$ cat src/rtl/baudgen_pkg.sv
// Shared constants for the baud-rate NCO: default geometry, the standard
// 50 MHz / 16x oversample increments, and the increment calculator.
// Ports: none (package).
package baudgen_pkg;

    localparam int ACC_W_DEF = 16;
    localparam int OVS_DEF   = 16;
    localparam longint unsigned F_CLK_HZ = 64'd50_000_000;

    // incr = round(baud * ovs * 2^acc_w / f_clk); 64-bit intermediate is wide
    // enough for acc_w = 32 with ovs = 256 at any realistic baud rate.
    function automatic logic [31:0] calc_incr(
        input longint unsigned baud,
        input longint unsigned ovs,
        input int unsigned     acc_w,
        input longint unsigned fclk
    );
        longint unsigned num;
        num = baud * ovs * (64'd1 << acc_w);
        return 32'((num + fclk / 64'd2) / fclk);
    endfunction

    localparam logic [ACC_W_DEF-1:0] INCR_9600 =
        ACC_W_DEF'(calc_incr(64'd9600, 64'(OVS_DEF), ACC_W_DEF, F_CLK_HZ));
    localparam logic [ACC_W_DEF-1:0] INCR_115200 =
        ACC_W_DEF'(calc_incr(64'd115200, 64'(OVS_DEF), ACC_W_DEF, F_CLK_HZ));
    localparam logic [ACC_W_DEF-1:0] INCR_921600 =
        ACC_W_DEF'(calc_incr(64'd921600, 64'(OVS_DEF), ACC_W_DEF, F_CLK_HZ));

endpackage

$ cat src/rtl/baudgen_nco_acc.sv
// Phase accumulator with registered carry-out; carry is the oversample tick.
// Ports: clock_in/n_reset_in, enable (freeze when low), sync (jump to half
// phase, suppress carry), incr (phase step), carry (registered wrap flag).
module baudgen_nco_acc
    import baudgen_pkg::*;
#(
    parameter int ACC_W = ACC_W_DEF
) (
    input  logic             clock_in,
    input  logic             n_reset_in,
    input  logic             enable,
    input  logic             sync,
    input  logic [ACC_W-1:0] incr,
    output logic             carry
);

    logic [ACC_W-1:0] acc;
    logic [ACC_W:0]   sum;

    assign sum = {1'b0, acc} + {1'b0, incr};

    // Carry is held (not cleared) while disabled so a tick that was due when
    // the block froze is still delivered on resume: no phase is lost.
    always_ff @(posedge clock_in or negedge n_reset_in) begin
        if (!n_reset_in) begin
            acc   <= '0;
            carry <= 1'b0;
        end else if (enable) begin
            if (sync) begin
                acc   <= {1'b1, {(ACC_W-1){1'b0}}};
                carry <= 1'b0;
            end else begin
                acc   <= sum[ACC_W-1:0];
                carry <= sum[ACC_W];
            end
        end
    end

endmodule

$ cat src/rtl/baudgen_nco.sv
// Fractional baud generator: NCO oversample ticks, plus bit-centre and
// bit-boundary ticks decoded from an oversample counter.
// Ports: clock_in/n_reset_in, enable_in, incr_in+load_in (rate change,
// applied at a bit boundary), sync_in (restart bit phase), ovs/mid/bit ticks,
// pending_out (loaded rate not yet applied).
module baudgen_nco
    import baudgen_pkg::*;
#(
    parameter int               ACC_W      = ACC_W_DEF,
    parameter int               OVS        = OVS_DEF,
    parameter logic [ACC_W-1:0] RESET_INCR = ACC_W'(16'h0F1B)
) (
    input  logic             clock_in,
    input  logic             n_reset_in,
    input  logic             enable_in,
    input  logic [ACC_W-1:0] incr_in,
    input  logic             load_in,
    input  logic             sync_in,
    output logic             ovs_tick_out,
    output logic             mid_tick_out,
    output logic             bit_tick_out,
    output logic             pending_out
);

    localparam int CNT_W = (OVS > 2) ? $clog2(OVS) : 1;
    localparam logic [CNT_W-1:0] CNT_LAST = CNT_W'(OVS - 1);
    localparam logic [CNT_W-1:0] CNT_MID  = CNT_W'(OVS / 2 - 1);

    logic [CNT_W-1:0] ovs_cnt;
    logic [ACC_W-1:0] incr_active;
    logic [ACC_W-1:0] incr_pending;
    logic [ACC_W-1:0] incr_eff;
    logic             carry;
    logic             pending;
    logic             wrap_now;
    logic             apply;

    // ovs_cnt holds the count position of the tick currently on the carry
    // register; it commits the advance on the following edge.
    assign wrap_now = carry && (ovs_cnt == CNT_LAST);

    // A pending rate goes live at a bit boundary, on sync, or at once when
    // the NCO is stalled (disabled or zero rate) since no boundary would come.
    assign apply = pending &&
                   (!enable_in || sync_in || (incr_active == '0) || wrap_now);

    // Feed the new rate straight into the accumulation on the applying edge
    // so the first bit after the boundary already runs at the new rate.
    assign incr_eff = apply ? incr_pending : incr_active;

    baudgen_nco_acc #(
        .ACC_W (ACC_W)
    ) u_acc (
        .clock_in   (clock_in),
        .n_reset_in (n_reset_in),
        .enable     (enable_in),
        .sync       (sync_in),
        .incr       (incr_eff),
        .carry      (carry)
    );

    always_ff @(posedge clock_in or negedge n_reset_in) begin
        if (!n_reset_in) begin
            ovs_cnt      <= '0;
            incr_active  <= RESET_INCR;
            incr_pending <= RESET_INCR;
            pending      <= 1'b0;
        end else begin
            // A new load wins over the clear of a pending value.
            if (load_in) begin
                incr_pending <= incr_in;
                pending      <= 1'b1;
            end else if (apply) begin
                pending      <= 1'b0;
            end

            if (apply) begin
                incr_active <= incr_pending;
            end

            if (enable_in) begin
                if (sync_in) begin
                    ovs_cnt <= '0;
                end else if (carry) begin
                    ovs_cnt <= (ovs_cnt == CNT_LAST) ? '0 : ovs_cnt + 1'b1;
                end
            end
        end
    end

    assign ovs_tick_out = carry && enable_in;
    assign mid_tick_out = ovs_tick_out && (ovs_cnt == CNT_MID);
    assign bit_tick_out = ovs_tick_out && (ovs_cnt == CNT_LAST);
    assign pending_out  = pending;

endmodule

$ cat config.mk
export PLATFORM = ihp-sg13g2
export DESIGN_NAME = baudgen_nco
export DESIGN_NICKNAME = d
export VERILOG_FILES = /design/src/rtl/baudgen_pkg.sv /design/src/rtl/baudgen_nco_acc.sv /design/src/rtl/baudgen_nco.sv
export SDC_FILE = /design/constraint.sdc
export NUM_CORES = 1
export LEC_CHECK = 0
export BUFFER_PORTS_ARGS = -buffer_cell sg13g2_buf_2
export CAP_MARGIN = 20
export CORE_MARGIN = 18
export CORE_UTILIZATION = 60
export CTS_CLUSTER_SIZE = 8
export DETAILED_ROUTE_END_ITERATION = 8
export PLACE_DENSITY = 0.81
export SYNTH_ARGS = -nofsm -noshare
export SYNTH_HDL_FRONTEND = slang
export SYNTH_SLANG_ARGS = --single-unit
$ cat constraint.sdc
create_clock -name clock_in -period 5.5 [get_ports clock_in]
set_input_delay 1.65 -clock clock_in [delete_from_list [all_inputs] [get_ports clock_in]]
set_output_delay 1.65 -clock clock_in [all_outputs]
set_load 0.05 [all_outputs]
==> impl_metrics.yaml <==
clock_network:
  post_cts_resized: 0
  clk_path_buf_depth: 2
  postCtsHoldBufs: 0
  postCtsSetupBuffers: 0
  numCtsBuffers: 9
  cts_num_sinks: 54
  cts.reportedPaths.clkPinSlew_ps: 50
  root_buffer: "buf_4"
  htree_levels: 3
  clk_latency_ps: 230
  cts_tree: "built"
finish:
  final_util_pct: 65.0
  area_growth_pct: 4.78
  layout_commonest_cell: "dfrbpq_1"
  drive_above_1_share_pct: 8.99
  layout.nets: 466
  register_area_um2: 2650
  final_cell_mix: "54 x dfrbpq_1, 47 x nand2_1, 42 x o21ai_1"
  diodes: 0
  stdcell_count: 445
  multi_input_area_um2: 3090
  fill_cells: 513
grt:
  grt_max_degree: 9
  grt_usage_pct: 7.74
  antenna_found_initial: 0
  grt_pass1_vias: 2818
  grt_pass1_wl_um: 17100
  grt_overflow_total: 0
hold_path:
  hold_path.class: "flop to flop"
  whs_endpoint: "u_acc.acc[9]$_DFFE_PN0P_"
  hold_start: "u_acc.acc[9]$_DFFE_PN0P_"
  holdPathStages: 2
die:
  chipHeight_um: 137
  taps: 0
  start_util_pct: 62.1
  die_x_um: 137
  num_rows: 26
  core_um2: 9910
  dieArea_um2: 18800
  pin_count: 25
sta:
  whs_ps: 305
  skew_ps: 6.27
  setup-tns-final_ps: 0
  drv_fanout: 0
  max_freq_ghz: 0.261
  final.period_utilization_pct: 69.6
  finalSetupViolCount: 0
  tightest_slew_ps: 346
  report.final.slew_viol_count: 0
  finalHoldViolCount: 0
  rsz0062_at_grt: "false"
  slew_headroom_pct: 86.2
  post-route-min-period_ps: 3830
setup_path:
  r2r_start: "incr_active[2]$_DFF_PN0_"
  r2r_cells: 12
  r2r_end: "u_acc.acc[15]$_DFFE_PN0P_"
  worstSetupPathType: "input port to flop"
  path_max_fanout: 8
  cp-end-kind: "flop"
  rrSetupSlack_ps: 2920
  cp_data_required_time_ps: 5600
  start_kind: "input port"
  critical_path_arrival_ps: 3930
routing:
  wl_per_cell_um: 22.9
  drtPass1Iterations: 4
  via_per_inst: 6.45
  vias: 2872
  drtAntennaViolNets: 0
  drt_iter0_drc: 234
  routed_wirelength_um: 10200
  drc: 0
power:
  powerDensity_nw_per_um2: 183
  switchingPower_uw: 325
  p_leak_uw: 0.248
  p_int_uw: 850
  irDropWorstVdd_mv: 2.28
  power_frac_seq_pct: 59.0
  swShare_pct: 27.7
  power_frac_clock_pct: 12.4
  comb_power_share_pct: 28.7
placed_design:
  dpl.cell_count: 434
  numPortBuffers: 24
  hpwl_um: 8190
  place_congestion: 0.472
logic_synthesis:
  ys_seq_elements: 54
  yosys_warnings: 1
  synthesis.area_um2: 6150
  synth_cell_types: 34
  synthCells: 410
  syn_avg_cell_area_um2: 15.0
  syn_nets: 431
  seq_area_frac_synth_pct: 43.0
outcome:
  status: "finished clean"
job:
  max_cap_violations: 0
==> power groups by stage <==
stage                     Combinational (µW)  Sequential [µW]  Clock (µW)
after global placement                   320              699           0
after floorplan                          306              664           0
after detailed placement                 333              701           0
after CTS                                335              694         148
final                                    337              694         145
after global routing                     376              705         165
==> cell usage after synthesis (all sizes together) <==
library cell  number  area [µm²]
nand3             19         172
nor2              38         276
a21o               9         114
nand2             47         341
a22oi              4        43.4
nor3              13         118
inv               27         149
nand2b             8        78.0
nor4               7        98.0
buf               28         269
and3               5        63.5
xnor2             12         174
or4                1        14.5
and4               3        43.5
or2                6        54.4
nand4              5        54.4
xor2               1        14.5
nand3b             3        38.1
mux2              28         508
a21oi             33         310
a221oi             5        72.6
or3                2        25.4
and2               6        54.4
o21ai             42         381
nor2b              4        36.3
dfrbpq            54        2650
==> cell type report <==
type | count | share of cell area (%)
multi-input cells | 301 | 47.9
flip-flops and latches | 54 | 41.1
clock inverters | 2 | 0.169
repair buffers | 52 | 6.53
clock buffers | 9 | 2.03
inverters | 27 | 2.31
==> registers in the layout (all words and copies together), names as in the netlist <==
name / flops
ovs_cnt: 4
incr_active: 16
u_acc.acc: 16
u_acc.carry: 1
pending_out: 1
incr_pending: 16
==> logic make-up (layout without fill, tap and decap cells) <==
family | count (synthesis) | count (layout) | synth area share, %
XOR/XNOR | 13 | 13 | 3.07
buffers and inverters | 55 | 90 | 6.79
multiplexers | 28 | 28 | 8.26
AND/OR/NAND/NOR | 167 | 167 | 23.9
flip-flops | 54 | 54 | 43.0
AO/OA/AOI/OAI | 93 | 93 | 15.0
==> routing by layer <==
metal	wire length (µm)	vias up	track usage [%]
Metal5	0	-	0
Metal4	593	0	0
Metal3	4350	83	11.5
Metal2	5250	1272	20.7
Metal1	-	1517	-
==> how the worst max path moves through the flow <==
stage / startpoint / to / slack [ps] / cells past startpoint
after CTS: sync_in / u_acc.acc[15]$_DFFE_PN0P_ / 1700 / 13
after global routing: sync_in / u_acc.acc[15]$_DFFE_PN0P_ / 1500 / 13
after global placement: sync_in / u_acc.acc[15]$_DFFE_PN0P_ / 1550 / 13
final: sync_in / u_acc.acc[15]$_DFFE_PN0P_ / 1670 / 13
after floorplan: enable_in / bit_tick_out / 1640 / 3
after detailed placement: sync_in / u_acc.acc[15]$_DFFE_PN0P_ / 1450 / 13
==> through the flow <==
stage / worst slack (ps) / power [µW] / area, µm²
2_1_floorplan: 1640 / 970 / 6150
3_3_place_gp: 1550 / 1020 / 6300
3_5_place_dp: 1450 / 1030 / 6300
4_1_cts: 1700 / 1180 / 6440
5_1_grt: 1500 / 1250 / 6440
6_report: 1670 / 1180 / 6440
==> critical path: stages <==
cell and delay (ps):
buf_2 90, nand2b_2 160, a21oi_1 160, a21o_1 200, buf_1 170, and3_2 180, o21ai_1 150, a221oi_1 370
nor4_1 130, or4_1 270, mux2_1 160, or2_1 110, a221oi_1 110
Power figures use the tool's default switching activity.
